`config.mk`:
```
export PLATFORM = asap7
export DESIGN_NAME = ifetch_prefetch_rv32i
export DESIGN_NICKNAME = d
export VERILOG_FILES = /design/src/rtl/ifetch_prefetch_rv32i_pkg.sv /design/src/rtl/ifetch_prefetch_rv32i_fifo.sv /design/src/rtl/ifetch_prefetch_rv32i.sv
export SDC_FILE = /design/constraint.sdc
export NUM_CORES = 1
export LEC_CHECK = 0
export BUFFER_PORTS_ARGS = -buffer_cell BUFx2_ASAP7_75t_R
export CAP_MARGIN = 20
export CORE_MARGIN = 1.5
export CORE_UTILIZATION = 45
export CORNER = BC
export CTS_BUF_LIST = BUFx8_ASAP7_75t_R BUFx16f_ASAP7_75t_R
export DETAILED_ROUTE_END_ITERATION = 12
export GPL_TIMING_DRIVEN = 0
export PLACE_DENSITY = 0.67
export SLEW_MARGIN = 0
export SYNTH_ARGS = -nofsm -noshare
export SYNTH_HDL_FRONTEND = slang
export SYNTH_SLANG_ARGS = --single-unit
```
`constraint.sdc`:
```
# times in ps, capacitances in fF
create_clock -name i_clock -period 432 [get_ports i_clock]
set_clock_uncertainty 20 [all_clocks]
set_input_delay 43.2 -clock i_clock [delete_from_list [all_inputs] [get_ports i_clock]]
set_output_delay 43.2 -clock i_clock [all_outputs]
set_load 3 [all_outputs]
```
`src/rtl/ifetch_prefetch_rv32i_pkg.sv`:
```
// Shared types and constants for the RV32I instruction fetch front-end.
// No ports: this package is imported by ifetch_prefetch_rv32i and fifo users.
// Holds XLEN, the canonical NOP, the PC step, the fetch FSM state and FIFO entry layout.
package rv32i_ifetch_pkg;

  localparam int          XLEN      = 32;
  localparam logic [31:0] NOP_INSTR = 32'h0000_0013;
  localparam logic [31:0] PC_STEP   = 32'd4;

  typedef enum logic [1:0] {
    IDLE,
    WAIT,
    DISCARD
  } fetch_state_t;

  // One FIFO entry: instruction word in the upper half, its PC in the lower half.
  typedef struct packed {
    logic [XLEN-1:0] instr;
    logic [XLEN-1:0] pc;
  } fetch_entry_t;

  // Fetch addresses are always word aligned; low two bits are dropped.
  function automatic logic [XLEN-1:0] align_pc(input logic [XLEN-1:0] pc);
    return {pc[XLEN-1:2], 2'b00};
  endfunction

endpackage

```
`src/rtl/ifetch_prefetch_rv32i_fifo.sv`:
```
// Purpose: generic synchronous FIFO (module fifo_sync_rv32i), registered storage, no bypass.
// Latency: a push in cycle N is visible at the head in cycle N+1.
// Backpressure: push while full and pop while empty are ignored; clear wins over push/pop.
// Ports: i_clock, i_reset (sync, active-high), i_push/i_push_dat, i_pop, i_clear,
//        o_head_dat, o_full, o_empty, o_count.
module fifo_sync_rv32i #(
  parameter int WIDTH = 64,
  parameter int DEPTH = 4
) (
  input  logic                           i_clock,
  input  logic                           i_reset,
  input  logic                           i_push,
  input  logic [WIDTH-1:0]               i_push_dat,
  input  logic                           i_pop,
  input  logic                           i_clear,
  output logic [WIDTH-1:0]               o_head_dat,
  output logic                           o_full,
  output logic                           o_empty,
  output logic [$clog2(DEPTH+1)-1:0]     o_count
);

  localparam int AW = $clog2(DEPTH);
  localparam int CW = $clog2(DEPTH+1);

  logic [WIDTH-1:0] r_mem [DEPTH];
  logic [AW-1:0]    r_wr_ptr;
  logic [AW-1:0]    r_rd_ptr;
  logic [CW-1:0]    r_count;
  logic             w_push;
  logic             w_pop;

  assign o_full     = (r_count == CW'(DEPTH));
  assign o_empty    = (r_count == '0);
  assign o_count    = r_count;
  assign o_head_dat = r_mem[r_rd_ptr];
  assign w_push     = i_push & ~o_full;
  assign w_pop      = i_pop & ~o_empty;

  // Storage carries no reset; validity is tracked by the count alone.
  always_ff @(posedge i_clock) begin
    if (w_push) begin
      r_mem[r_wr_ptr] <= i_push_dat;
    end
  end

  always_ff @(posedge i_clock) begin
    if (i_reset || i_clear) begin
      r_wr_ptr <= '0;
      r_rd_ptr <= '0;
      r_count  <= '0;
    end else begin
      if (w_push) r_wr_ptr <= r_wr_ptr + AW'(1);
      if (w_pop)  r_rd_ptr <= r_rd_ptr + AW'(1);
      case ({w_push, w_pop})
        2'b10:   r_count <= r_count + CW'(1);
        2'b01:   r_count <= r_count - CW'(1);
        default: r_count <= r_count;
      endcase
    end
  end

endmodule

```
`src/rtl/ifetch_prefetch_rv32i.sv`:
```
// Purpose: RV32I fetch front-end; req/ack instruction memory -> FIFO -> valid/ready to the core.
// Latency: imem ack in cycle N gives o_instr_valid in cycle N+1; redirect empties the FIFO next cycle.
// Backpressure: a new fetch is only issued while the FIFO has room after this cycle's pop.
// Ports: i_clock, i_reset; o_imem_req/o_imem_addr/i_imem_ack/i_imem_rdata (memory side);
//        o_instr_valid/o_instr/o_instr_pc/i_core_ready (core side); i_redirect/i_redirect_pc;
//        o_fifo_count. With IFETCH_PERF_EN defined: o_perf_starve_cnt, o_perf_flush_cnt.
module ifetch_prefetch_rv32i
  import rv32i_ifetch_pkg::*;
#(
  parameter int              DEPTH    = 4,
  parameter logic [XLEN-1:0] RESET_PC = 32'h0000_0000
) (
  input  logic                        i_clock,
  input  logic                        i_reset,
  output logic                        o_imem_req,
  output logic [XLEN-1:0]             o_imem_addr,
  input  logic                        i_imem_ack,
  input  logic [XLEN-1:0]             i_imem_rdata,
  input  logic                        i_core_ready,
  output logic                        o_instr_valid,
  output logic [XLEN-1:0]             o_instr,
  output logic [XLEN-1:0]             o_instr_pc,
  input  logic                        i_redirect,
  input  logic [XLEN-1:0]             i_redirect_pc,
  output logic [$clog2(DEPTH+1)-1:0]  o_fifo_count
`ifdef IFETCH_PERF_EN
  ,
  output logic [31:0]                 o_perf_starve_cnt,
  output logic [31:0]                 o_perf_flush_cnt
`endif
);

  localparam int          CW      = $clog2(DEPTH+1);
  localparam logic [CW:0] DEPTH_V = (CW+1)'(DEPTH);

  fetch_state_t    r_state;
  logic            r_req;
  logic [XLEN-1:0] r_addr;
  logic [XLEN-1:0] r_fetch_pc;   // next address to request; holds redirect target during DISCARD

  fetch_entry_t    w_head;
  fetch_entry_t    w_push_dat;
  logic            w_push;
  logic            w_pop;
  logic            w_full;
  logic            w_empty;
  logic [CW-1:0]   w_count;
  logic [CW:0]     w_after_pop;
  logic [CW:0]     w_after_push;
  logic [XLEN-1:0] w_next_pc;
  logic [XLEN-1:0] w_redirect_pc;

  assign w_redirect_pc = align_pc(i_redirect_pc);
  assign w_next_pc     = r_addr + PC_STEP;        // wraps modulo 2^32
  assign w_pop         = ~w_empty & i_core_ready;
  // Redirect beats push: data acked in the redirect cycle belongs to the old path.
  assign w_push        = (r_state == WAIT) & i_imem_ack & ~i_redirect & ~w_full;
  assign w_push_dat    = '{instr: i_imem_rdata, pc: r_addr};

  // Occupancy as seen after this cycle's pop (and push); one extra bit avoids wrap.
  assign w_after_pop  = {1'b0, w_count} - {{CW{1'b0}}, w_pop};
  assign w_after_push = w_after_pop + {{CW{1'b0}}, w_push};

  fifo_sync_rv32i #(
    .WIDTH (2*XLEN),
    .DEPTH (DEPTH)
  ) u_fifo (
    .i_clock    (i_clock),
    .i_reset    (i_reset),
    .i_push     (w_push),
    .i_push_dat (w_push_dat),
    .i_pop      (w_pop),
    .i_clear    (i_redirect),
    .o_head_dat (w_head),
    .o_full     (w_full),
    .o_empty    (w_empty),
    .o_count    (w_count)
  );

  assign o_imem_req    = r_req;
  assign o_imem_addr   = r_addr;
  assign o_instr_valid = ~w_empty;
  assign o_instr       = w_empty ? NOP_INSTR : w_head.instr;
  assign o_instr_pc    = w_empty ? '0 : w_head.pc;
  assign o_fifo_count  = w_count;

  always_ff @(posedge i_clock) begin
    if (i_reset) begin
      r_state    <= IDLE;
      r_req      <= 1'b0;
      r_addr     <= RESET_PC;
      r_fetch_pc <= RESET_PC;
    end else begin
      case (r_state)
        IDLE: begin
          // Late acks are ignored here; a redirect only retargets, the request follows later.
          if (i_redirect) begin
            r_fetch_pc <= w_redirect_pc;
          end else if (w_after_pop < DEPTH_V) begin
            r_state <= WAIT;
            r_req   <= 1'b1;
            r_addr  <= r_fetch_pc;
          end
        end
        WAIT: begin
          if (i_imem_ack) begin
            if (i_redirect) begin
              r_fetch_pc <= w_redirect_pc;
              r_state    <= IDLE;
              r_req      <= 1'b0;
            end else begin
              r_fetch_pc <= w_next_pc;
              if (w_after_push < DEPTH_V) begin
                r_addr <= w_next_pc;     // back-to-back: req stays high
              end else begin
                r_state <= IDLE;
                r_req   <= 1'b0;
              end
            end
          end else if (i_redirect) begin
            // Keep the stale address on the bus until its ack retires it.
            r_state    <= DISCARD;
            r_fetch_pc <= w_redirect_pc;
          end
        end
        DISCARD: begin
          if (i_redirect) r_fetch_pc <= w_redirect_pc;
          if (i_imem_ack) begin
            r_state <= IDLE;
            r_req   <= 1'b0;
          end
        end
        default: begin
          r_state <= IDLE;
          r_req   <= 1'b0;
        end
      endcase
    end
  end

`ifdef IFETCH_PERF_EN
  logic [31:0] r_perf_starve;
  logic [31:0] r_perf_flush;

  always_ff @(posedge i_clock) begin
    if (i_reset) begin
      r_perf_starve <= '0;
      r_perf_flush  <= '0;
    end else begin
      if (i_core_ready && !o_instr_valid && (r_perf_starve != '1)) r_perf_starve <= r_perf_starve + 32'd1;
      if (i_redirect && (r_perf_flush != '1))                      r_perf_flush  <= r_perf_flush + 32'd1;
    end
  end

  assign o_perf_starve_cnt = r_perf_starve;
  assign o_perf_flush_cnt  = r_perf_flush;
`endif

endmodule
```
==> impl_metrics.json, run 1 <==
{
  "critPathRequiredTime_ps": 369,
  "gp_congestion": 0.593,
  "clock_latency_ps": 72,
  "cpMostUsedCell": "BUFx2",
  "hold_viol_final": 0,
  "clock.fmax_mhz": 2910,
  "grt.total_usage_pct": 11.0,
  "cts-root-buf": "BUFx8",
  "drc": 0,
  "seqPwrFrac_pct": 48.0,
  "drt_wl_total_mm": 6.42,
  "dieWidth_um": 26.2,
  "crit_arrival_ps": 281,
  "grt_overflow": 0,
  "clk_path_buf_depth": 3,
  "switching_share_pct": 26.1,
  "ys_types": 32,
  "postCtsSetupRepairBufs": 0,
  "grt_pass1_wl_mm": 9.58,
  "maxSlewViolCount": 0,
  "initial_core_util_pct": 45.5,
  "end_kind": "output port",
  "clockPowerShare_pct": 32.5,
  "fin_setup_tns_ps": 0,
  "utilization_pct": 52.9,
  "setup_violations": 0,
  "leakagePower_nw": 194,
  "synth_ff_type": "DFFHQNx1",
  "p_int_mw": 2.16,
  "fin_total_pwr_mw": 2.92,
  "slowest_stage": "AND3x1",
  "die_h_um": 26.2,
  "period_share_pct": 79.6,
  "dp_hpwl_mm": 4.56,
  "die-area_um2": 686,
  "synth_warnings": 1,
  "vias": 19106,
  "fill_cells": 2803,
  "synthToLayoutAreaGrowth_pct": 16.2,
  "grt_max_degree": 24,
  "crit_path_start_kind": "register",
  "ys_seq_area_share_pct": 40.0,
  "grt_pass1_vias": 17114,
  "worst_slew_pin_slew_ps": 69.1,
  "tritoncts": "built",
  "ios": 170,
  "cts.htree.levels": 1,
  "synth_fp_nets": 1983,
  "cpPeakStageDelay_ps": 38,
  "ant_nets": 0,
  "dp_slack_ps": 139,
  "ir_drop_uv": 3720,
  "synthCells": 1914,
  "syn_area_per_cell_um2": 0.126,
  "nets": 2356,
  "drt_iter0_drc": 546,
  "maxCapViolCount": 0,
  "drt-pass1-iter-count": 4,
  "power.net_switching_mw": 0.760,
  "hold_slack_ps": 3.80,
  "max_slew_margin_pct": 78.4,
  "clk_pin_slew_ps": 16,
  "drive_gt1_share_pct": 50.6,
  "path_class": "register to output port",
  "rsz0062_at_grt": "no",
  "routed_via_density": 7.73,
  "cts_hold_buf": 186,
  "status": "finished clean",
  "wl_per_cell_um": 2.60,
  "synth_area_um2": 242,
  "synth_seq_cells": 332,
  "finalCriticalPeriod_ps": 344,
  "worst_slack_ps": 88.1,
  "critPathMaxFanout": 10,
  "post_cts_resized": 0,
  "worstHoldPathType": "input port to register",
  "core.rowCount": 85,
  "core_area_um2": 532,
  "cts_sinks": 332,
  "crit_chain": "BUFx3 > AND3x1 > INVx1 > BUFx2 > OA21x2 > BUFx2",
  "diodes": 0,
  "async_flop_share_pct": 0,
  "combinationalPowerShare_pct": 19.6,
  "power_per_cell_area_mw_per_mm2": 10400,
  "port_buffers": 165,
  "cts_buffers": 20
}
==> state kept, by name, summed over array words and instances (netlist names), named ones only <==
| register | cells |
|---|---|
| u_fifo.r_mem | 256 |
| u_fifo.r_rd_ptr | 2 |
| u_fifo.o_count | 3 |
| r_fetch_pc | 32 |
| o_imem_addr | 32 |
| r_state | 2 |
| o_imem_req | 1 |
| u_fifo.r_wr_ptr | 2 |
==> routing by layer <==
| metal | GRT usage (%) | vias to the layer above | wire length, um | share of wire [%] |
|---|---|---|---|---|
| M5 | 1.47 | 2 | 138 | 2.1 |
| M3 | 23.3 | 1237 | 3150 | 49 |
| M1 | - | 7241 | - | - |
| M4 | 2.25 | 159 | 693 | 11 |
| M2 | 26.2 | 10467 | 2440 | 38 |
| M7 | 0 | - | 0 | 0 |
| M6 | 0 | 0 | 0 | 0 |
==> Yosys cell counts, drive strengths merged, types with 2 or more instances <==
cell,n,area [um2]
BUF,159,12.2
XOR2,3,0.481
AND4,8,0.816
AOI21,15,1.75
NAND2,304,26.6
INV,187,8.18
AO221,18,2.62
OA211,169,19.7
OR4,22,2.26
OR3,39,3.41
AND3,21,1.84
OR5,6,0.700
AND2,88,7.70
NOR2,20,1.75
XNOR2,9,1.44
OAI22,8,1.17
AOI211,5,0.875
NOR3,4,0.642
OA21,279,28.5
AO31,2,0.467
AO21,96,8.40
DFFHQN,332,96.8
OAI21,15,1.75
AOI221,16,3.27
AO32,21,2.45
OR2,65,5.69
==> critical path: cells and delay by family, from the launching register on <==
family / cells / cell delay, ps
buffers and inverters: 4 / 111
AND/OR/NAND/NOR: 1 / 38
flip-flops: 1 / 36
AO/OA/AOI/OAI: 1 / 21
==> logic make-up (layout without fill, tap and decap cells) <==
group                     after synthesis  count (layout)  share of synthesized area [%]
xor gates and xnor gates               12              12                          0.795
AOI/OAI and AO/OA                     646             646                           29.5
and+or+nand+nor                       578             578                           21.3
DFF                                   332             332                           40.0
buffers and inverters                 346             733                           8.42
==> layout by cell type (no fill, tap or decap), types with 2 or more instances in the layout <==
| cell | synthesis | final |
|---|---|---|
| AO221x1 | 18 | 18 |
| XNOR2x2 | 9 | 9 |
| INVx1 | 187 | 187 |
| OA21x2 | 279 | 279 |
| INVx3 | 0 | 2 |
| OA211x2 | 169 | 169 |
| OAI22x1 | 8 | 8 |
| AO21x1 | 96 | 96 |
| AO31x2 | 2 | 2 |
| NAND2x1 | 304 | 304 |
| OR2x2 | 65 | 65 |
| AND4x1 | 8 | 8 |
| BUFx6f | 3 | 3 |
| BUFx16f | 0 | 20 |
| AND3x1 | 21 | 21 |
| OR5x1 | 6 | 6 |
| INVx2 | 0 | 4 |
| NOR3x1 | 4 | 4 |
| BUFx2 | 129 | 480 |
| AO32x1 | 21 | 21 |
| AOI221x1 | 16 | 16 |
| OR4x1 | 21 | 21 |
| DFFHQNx1 | 332 | 332 |
| AOI21x1 | 15 | 15 |
| NOR2x1 | 20 | 20 |
| OAI21x1 | 15 | 15 |
| OR3x1 | 39 | 39 |
| AOI211x1 | 5 | 5 |
| BUFx3 | 27 | 27 |
| AND2x2 | 88 | 88 |
| XOR2x2 | 3 | 3 |
| BUFx8 | 0 | 7 |
==> power by group through the flow <==
stage,combinational [mW],clock [mW],sequential (mW)
global placement,0.528,0,1.44
CTS,0.568,0.952,1.40
finish,0.571,0.947,1.40
global route,0.594,0.981,1.41
detailed placement,0.532,0,1.44
floorplan,0.455,0,1.43
==> path summary, 6_finish.rpt <==
check / startpoint / endpoint / slack, ps / cells past startpoint
max reg2reg: r_state[1]$_SDFFE_PP0P_ / u_fifo.r_mem[2][55]$_DFFE_PP_ / 131 / 9
max: u_fifo.o_count[1]$_SDFFE_PP0P_ / o_instr_pc[14] / 88 / 6
min reg2reg: u_fifo.r_mem[3][21]$_DFFE_PP_ / u_fifo.r_mem[3][21]$_DFFE_PP_ / 25 / 2
min: i_imem_ack / r_fetch_pc[20]$_SDFFE_PP0P_ / 4 / 5
==> final cells by class <==
cell class	count	area, um2	share of cell area [%]
inverters	187	8.18	2.91
clock inverters	9	0.919	0.327
well taps	170	4.96	1.76
flip-flops and latches	332	96.8	34.4
plain buffers	159	12.2	4.34
clock buffers	27	7.64	2.72
repair buffers	351	25.6	9.10
multi-input cells	1236	125	44.4
==> metrics by stage <==
stage,area [um2],instances
global route,281,2471
detailed placement,259,2249
CTS,281,2471
finish,281,2471
global placement,259,2249
floorplan,242,1914
(Power assumes the default switching activity.)
==> run 2, diff against run 1 <==
PLACE_DENSITY = 0.69   (was 0.67)
clock period = 290 ps   (was 432 ps; I/O delays follow)
==> impl_metrics.json, run 2 (synthesis results as in run 1) <==
{
  "power_per_cell_area_mw_per_mm2": 14700,
  "worst_slew_pin_slew_ps": 67.1,
  "rsz0062_at_grt": "no",
  "routed_via_density": 7.65,
  "cts_buffers": 19,
  "max_slew_margin_pct": 79.0,
  "drive_gt1_share_pct": 52.1,
  "grt_max_degree": 25,
  "core.rowCount": 85,
  "cts_sinks": 332,
  "postCtsSetupRepairBufs": 0,
  "cpPeakStageDelay_ps": 37,
  "grt_overflow": 0,
  "nets": 2424,
  "dp_hpwl_mm": 4.52,
  "grt_pass1_wl_mm": 9.59,
  "tritoncts": "built",
  "critPathRequiredTime_ps": 241,
  "ir_drop_uv": 5690,
  "grt_pass1_vias": 17550,
  "drt_wl_total_mm": 6.48,
  "worstHoldPathType": "input port to register",
  "clk_pin_slew_ps": 16,
  "wl_per_cell_um": 2.56,
  "critPathMaxFanout": 10,
  "wl_m4_um": 760,
  "setup_violations": 0,
  "clock_latency_ps": 68,
  "dieWidth_um": 26.2,
  "final_common_cell": "BUFx2",
  "initial_core_util_pct": 45.5,
  "hold_viol_final": 0,
  "reg2reg_depth": 9,
  "dpl.cell_count": 2249,
  "drt-pass1-iter-count": 6,
  "cpMostUsedCell": "BUFx6f",
  "utilization_pct": 54.0,
  "maxSlewViolCount": 0,
  "path_class": "register to output port",
  "synthToLayoutAreaGrowth_pct": 18.5,
  "crit_chain": "BUFx3 > BUFx6f > BUFx6f > NAND2x1 > OA211x2 > OA21x2 > BUFx2",
  "crit_arrival_ps": 236,
  "grt.total_usage_pct": 11.0,
  "cts.htree.levels": 1,
  "port_buffers": 165,
  "die_h_um": 26.2,
  "clock.fmax_mhz": 3510,
  "drc": 0,
  "fin_setup_tns_ps": 0,
  "gp_congestion": 0.592,
  "largest_reg_flops": 256,
  "vias": 19396,
  "reg2reg_slack_ps": 10,
  "period_share_pct": 98.2,
  "die-area_um2": 686,
  "ios": 170,
  "finalCriticalPeriod_ps": 285,
  "drt-m2-wl_mm": 2.40,
  "wl_m3_mm": 3.19,
  "slowest_stage": "DFFHQNx1",
  "cts-root-buf": "BUFx8",
  "diodes": 0,
  "fill_cells": 2661,
  "drt_iter0_drc": 421,
  "ant_nets": 0,
  "top_register": "u_fifo.r_mem",
  "stdcell_count": 2535,
  "end_kind": "output port",
  "status": "finished clean",
  "core_area_um2": 532,
  "crit_path_start_kind": "register",
  "clk_path_buf_depth": 3,
  "leakagePower_nw": 202,
  "final_cell_mix": "BUFx2, DFFHQNx1, NAND2x1, OA21x2, INVx1",
  "hold_depth": 5,
  "maxCapViolCount": 0
}
-- run 2: cell count changes in the layout (fill, tap and decap cells not counted), moves of 2 or more --
| cell | change |
|---|---|
| BUFx2 | +33 |
| BUFx3 | +13 |
| BUFx6f | +13 |
| BUFx4f | +8 |
| BUFx16f | -4 |
| BUFx12f | +2 |
-- run 2: worst paths after layout --
check                             startpoint                            end
max reg2reg          r_state[1]$_SDFFE_PP0P_  u_fifo.r_mem[2][49]$_DFFE_PP_
min                         i_redirect_pc[8]     r_fetch_pc[8]$_SDFFE_PP0P_
min reg2reg  u_fifo.r_rd_ptr[0]$_SDFFE_PP0P_                       register
max                                 register                  o_instr_pc[7]
-- run 2: power by group --
group	switching, mW	internal, mW
Combinational	0.354	0.518
Sequential	0.128	1.96
Clock	0.633	0.629
-- run 2: worst max-delay path: cells and delay by family, from the launching register on --
family,cells,cell delay (ps)
AO/OA/AOI/OAI,2,43
buffers and inverters,4,72
flip-flops,1,37
AND/OR/NAND/NOR,1,7
-- run 2: per-stage QoR --
| step | power [mW] | setup slack (ps) | instance area, um2 | hold WS [ps] |
|---|---|---|---|---|
| floorplan | 2.81 | 36.0 | 242 | 12.6 |
| global placement | 2.93 | 4.93 | 259 | 24.7 |
| detailed placement | 2.93 | 4.78 | 259 | 24.9 |
| CTS | 4.22 | -1.69 | 286 | 0.393 |
| global route | 4.31 | 0.834 | 287 | 0.708 |
| finish | 4.22 | 5.33 | 287 | 2.96 |
-- run 2: repair_timing --
action	in CTS	in global routing
hold endpoints to repair	191	0
endpoints found under the setup margin	62	98
resized for setup	50	35
gates cloned	0	2
pin swaps	0	0
hold buffers	253	0
-- run 2: area by class of cell --
type | instances | area [um2] | area share, %
Timing Repair Buffer | 420 | 30.7 | 10.7
Sequential cell | 332 | 96.8 | 33.8
Buffer | 159 | 14.0 | 4.87
Clock inverter | 8 | 0.831 | 0.290
Multi-Input combinational cell | 1236 | 125 | 43.6
Inverter | 187 | 8.25 | 2.88
Clock buffer | 23 | 6.36 | 2.22
Tap cell | 170 | 4.96 | 1.73
-- run 2: routing by layer --
metal	vias to the layer above	part of all wire, %	track usage (%)
M4	130	12	2.68
M5	4	2.0	1.41
M7	-	0	0
M6	0	0.046	0
M3	1296	49	23.7
M1	7373	-	-
M2	10593	37	25.2
==> run 3, diff against run 2 <==
SYNTH_HIERARCHICAL = 1   (was default)
SYNTH_MINIMUM_KEEP_SIZE = 0   (was default)
==> impl_metrics.json, run 3 <==
{
  "cts_sinks": 332,
  "postPlaceCellArea_um2": 270,
  "worst_slack_ps": -0.295,
  "yosys-top-cells-area": "DFFHQNx1, AO21x1, NOR2x1",
  "synthCells": 2071,
  "top_register": "u_fifo/r_mem",
  "power_per_cell_area_mw_per_mm2": 13800,
  "grt.total_usage_pct": 10.8,
  "cts-root-buf": "BUFx8",
  "rsz0062_at_grt": "yes",
  "cts_buffers": 19,
  "drt_wl_total_mm": 6.60,
  "stdcell_count": 2694,
  "clock_latency_ps": 70,
  "synth_fa_ha_area_share_pct": 0.0521,
  "fill_cells": 2897,
  "ys_seq_area_share_pct": 38.4,
  "ys_types": 38,
  "dpl.cell_count": 2412,
  "ir_drop_uv": 5340,
  "dp_hpwl_mm": 4.65,
  "drc": 0,
  "period_share_pct": 100,
  "ant_nets": 0,
  "nets": 2580,
  "final_cell_area_um2": 303,
  "die-area_um2": 711,
  "synth_fp_nets": 2140,
  "violations": "negative setup slack",
  "synth_compound_gate_area_share_pct": 26.5,
  "path_class": "register to register",
  "synth_ff_type": "DFFHQNx1",
  "final_common_cell": "BUFx2",
  "hold_viol_final": 0,
  "yosys.area_share.simple_pct": 22.8,
  "clk_path_buf_depth": 3,
  "cts.htree.levels": 1,
  "core.rowCount": 87,
  "setup_violations": 2,
  "syn_area_per_cell_um2": 0.122,
  "gp_congestion": 0.591,
  "die_h_um": 26.7,
  "m3_usage_pct": 22.7,
  "ios": 170,
  "initial_core_util_pct": 45.4,
  "clock.fmax_mhz": 3440,
  "vias": 20202,
  "drt_iter0_drc": 466,
  "final_cell_mix": "BUFx2, DFFHQNx1, INVx1, AO21x1, NOR2x1",
  "routed_via_density": 7.50,
  "synth_area_leader_cell": "DFFHQNx1",
  "dieWidth_um": 26.7,
  "maxCapViolCount": 0,
  "largest_reg_flops": 256,
  "grt_pass1_vias": 18190,
  "synth_top_area_share_pct": 38.4,
  "end_kind": "register",
  "worstHoldPathType": "input port to register",
  "seq_area_um2": 96.8,
  "crit_arrival_ps": 332,
  "top_usage_layer": "M2",
  "finalCriticalPeriod_ps": 290,
  "path_buf_inv": 4,
  "use_m2_pct": 25.7,
  "grt_pass1_wl_mm": 9.87,
  "async_flop_share_pct": 0,
  "core_area_um2": 556,
  "crit_path_start_kind": "register",
  "grt_use_m4_pct": 2.14,
  "synth_warnings": 33,
  "synthTopCellsByCount": "DFFHQNx1, INVx1, AO21x1, NOR2x1, NAND2x1",
  "worst_slew_pin_slew_ps": 62.2,
  "slowest_stage": "DFFHQNx1",
  "synthMostInstantiatedCell": "DFFHQNx1",
  "maxSlewViolCount": 0,
  "drt-pass1-iter-count": 4,
  "critPathMaxFanout": 10,
  "max_slew_margin_pct": 80.6,
  "grt_overflow": 0,
  "cpPeakStageDelay_ps": 41,
  "crit_chain": "BUFx6f > AND3x4 > BUFx6f > BUFx3 > OA211x2 > OA21x2 > OA21x2 > BUFx3 > OR4x1 > OA211x2",
  "crit_family": "compound AO/OA/AOI/OAI gates",
  "synth_area_um2": 252,
  "synth_seq_cells": 332,
  "diodes": 0,
  "grt_max_degree": 25,
  "multi_input_area_um2": 128,
  "port_buffers": 167,
  "synth_comb_area_leader": "compound AO/OA/AOI/OAI gates",
  "synthXorXnorAreaFrac_pct": 1.28,
  "drive_gt1_share_pct": 42.7,
  "tritoncts": "built",
  "dp_slack_ps": -31.8,
  "wl_per_cell_um": 2.45,
  "synthToLayoutAreaGrowth_pct": 20.0,
  "leakagePower_nw": 220,
  "clk_pin_slew_ps": 21,
  "status": "finished with violations",
  "critPathRequiredTime_ps": 332
}
## run 3: kinds of logic (layout without fill, tap and decap cells)
logic type,Yosys count,count (layout)
XOR/XNOR,20,20
adder cells (fa/ha/maj),1,1
AO/OA/AOI/OAI,640,640
flip-flops,332,332
AND/OR/NAND/NOR,648,648
buffers and inverters,430,879
## run 3: where the power goes
part,leakage [nW],switching (mW),internal [mW]
Combinational,162,0.355,0.529
Sequential,51.5,0.117,1.95
Clock,6.63,0.617,0.624
Total,220,1.09,3.10
## run 3: layout make-up
type	instances	share of cell area (%)
Timing Repair Buffer	420	11.5
Sequential cell	332	32.0
Buffer	163	6.37
Multi-Input combinational cell	1309	42.3
Clock inverter	8	0.174
Inverter	266	3.89
Clock buffer	22	2.09
Tap cell	174	1.68
## run 3: timing repair
action | in CTS | in global routing
setup endpoints to repair | 198 | 296
hold endpoints to repair | 177 | 0
gates resized for setup | 79 | 131
setup buffers | 17 | 4
pin swaps | 5 | 8
cloned | 2 | 5
hold buffers | 225 | 0
## run 3: path summary, 6_finish.rpt
check	start	depth (start not counted)	to	slack (ps)
worst min register to register	u_fifo/r_mem[2][39]$_DFFE_PP_	1	u_fifo/r_mem[2][39]$_DFFE_PP_	18
worst min-delay path	i_redirect_pc[13]	5	r_fetch_pc[13]$_SDFFE_PP0P_	0.7
worst max register to register	u_fifo/o_count[2]$_SDFFE_PP0P_	10	o_imem_addr[11]$_SDFFE_PP0P_	-0.3
worst max-delay path	u_fifo/o_count[2]$_SDFFE_PP0P_	10	o_imem_addr[11]$_SDFFE_PP0P_	-0.3
## run 3: worst register-to-register path, stage by stage (launching register included)
cell	delay, ps
DFFHQNx1	41
BUFx6f	18
AND3x4	24
BUFx6f	15
BUFx3	17
OA211x2	24
OA21x2	24
OA21x2	28
BUFx3	23
OR4x1	27
OA211x2	25
## run 3: through the flow
stage                     TNS, ps  util, %  hold slack [ps]  power, mW
after floorplan                 0        -             12.6       2.79
after global placement       -970     48.5             17.4       2.91
after CTS                   -39.5     53.4            0.285       4.19
after global routing         -242     54.4            0.297       4.28
after detailed placement    -1362     48.5             18.1       2.92
final                      -0.315     54.4            0.735       4.19
## run 3: per-layer routing
metal  vias up  wire length (um)
M7           -                 0
M4         142               672
M5           0               125
M2       11020              2530
M6           0                 0
M1        7777                 -
M3        1263              3270
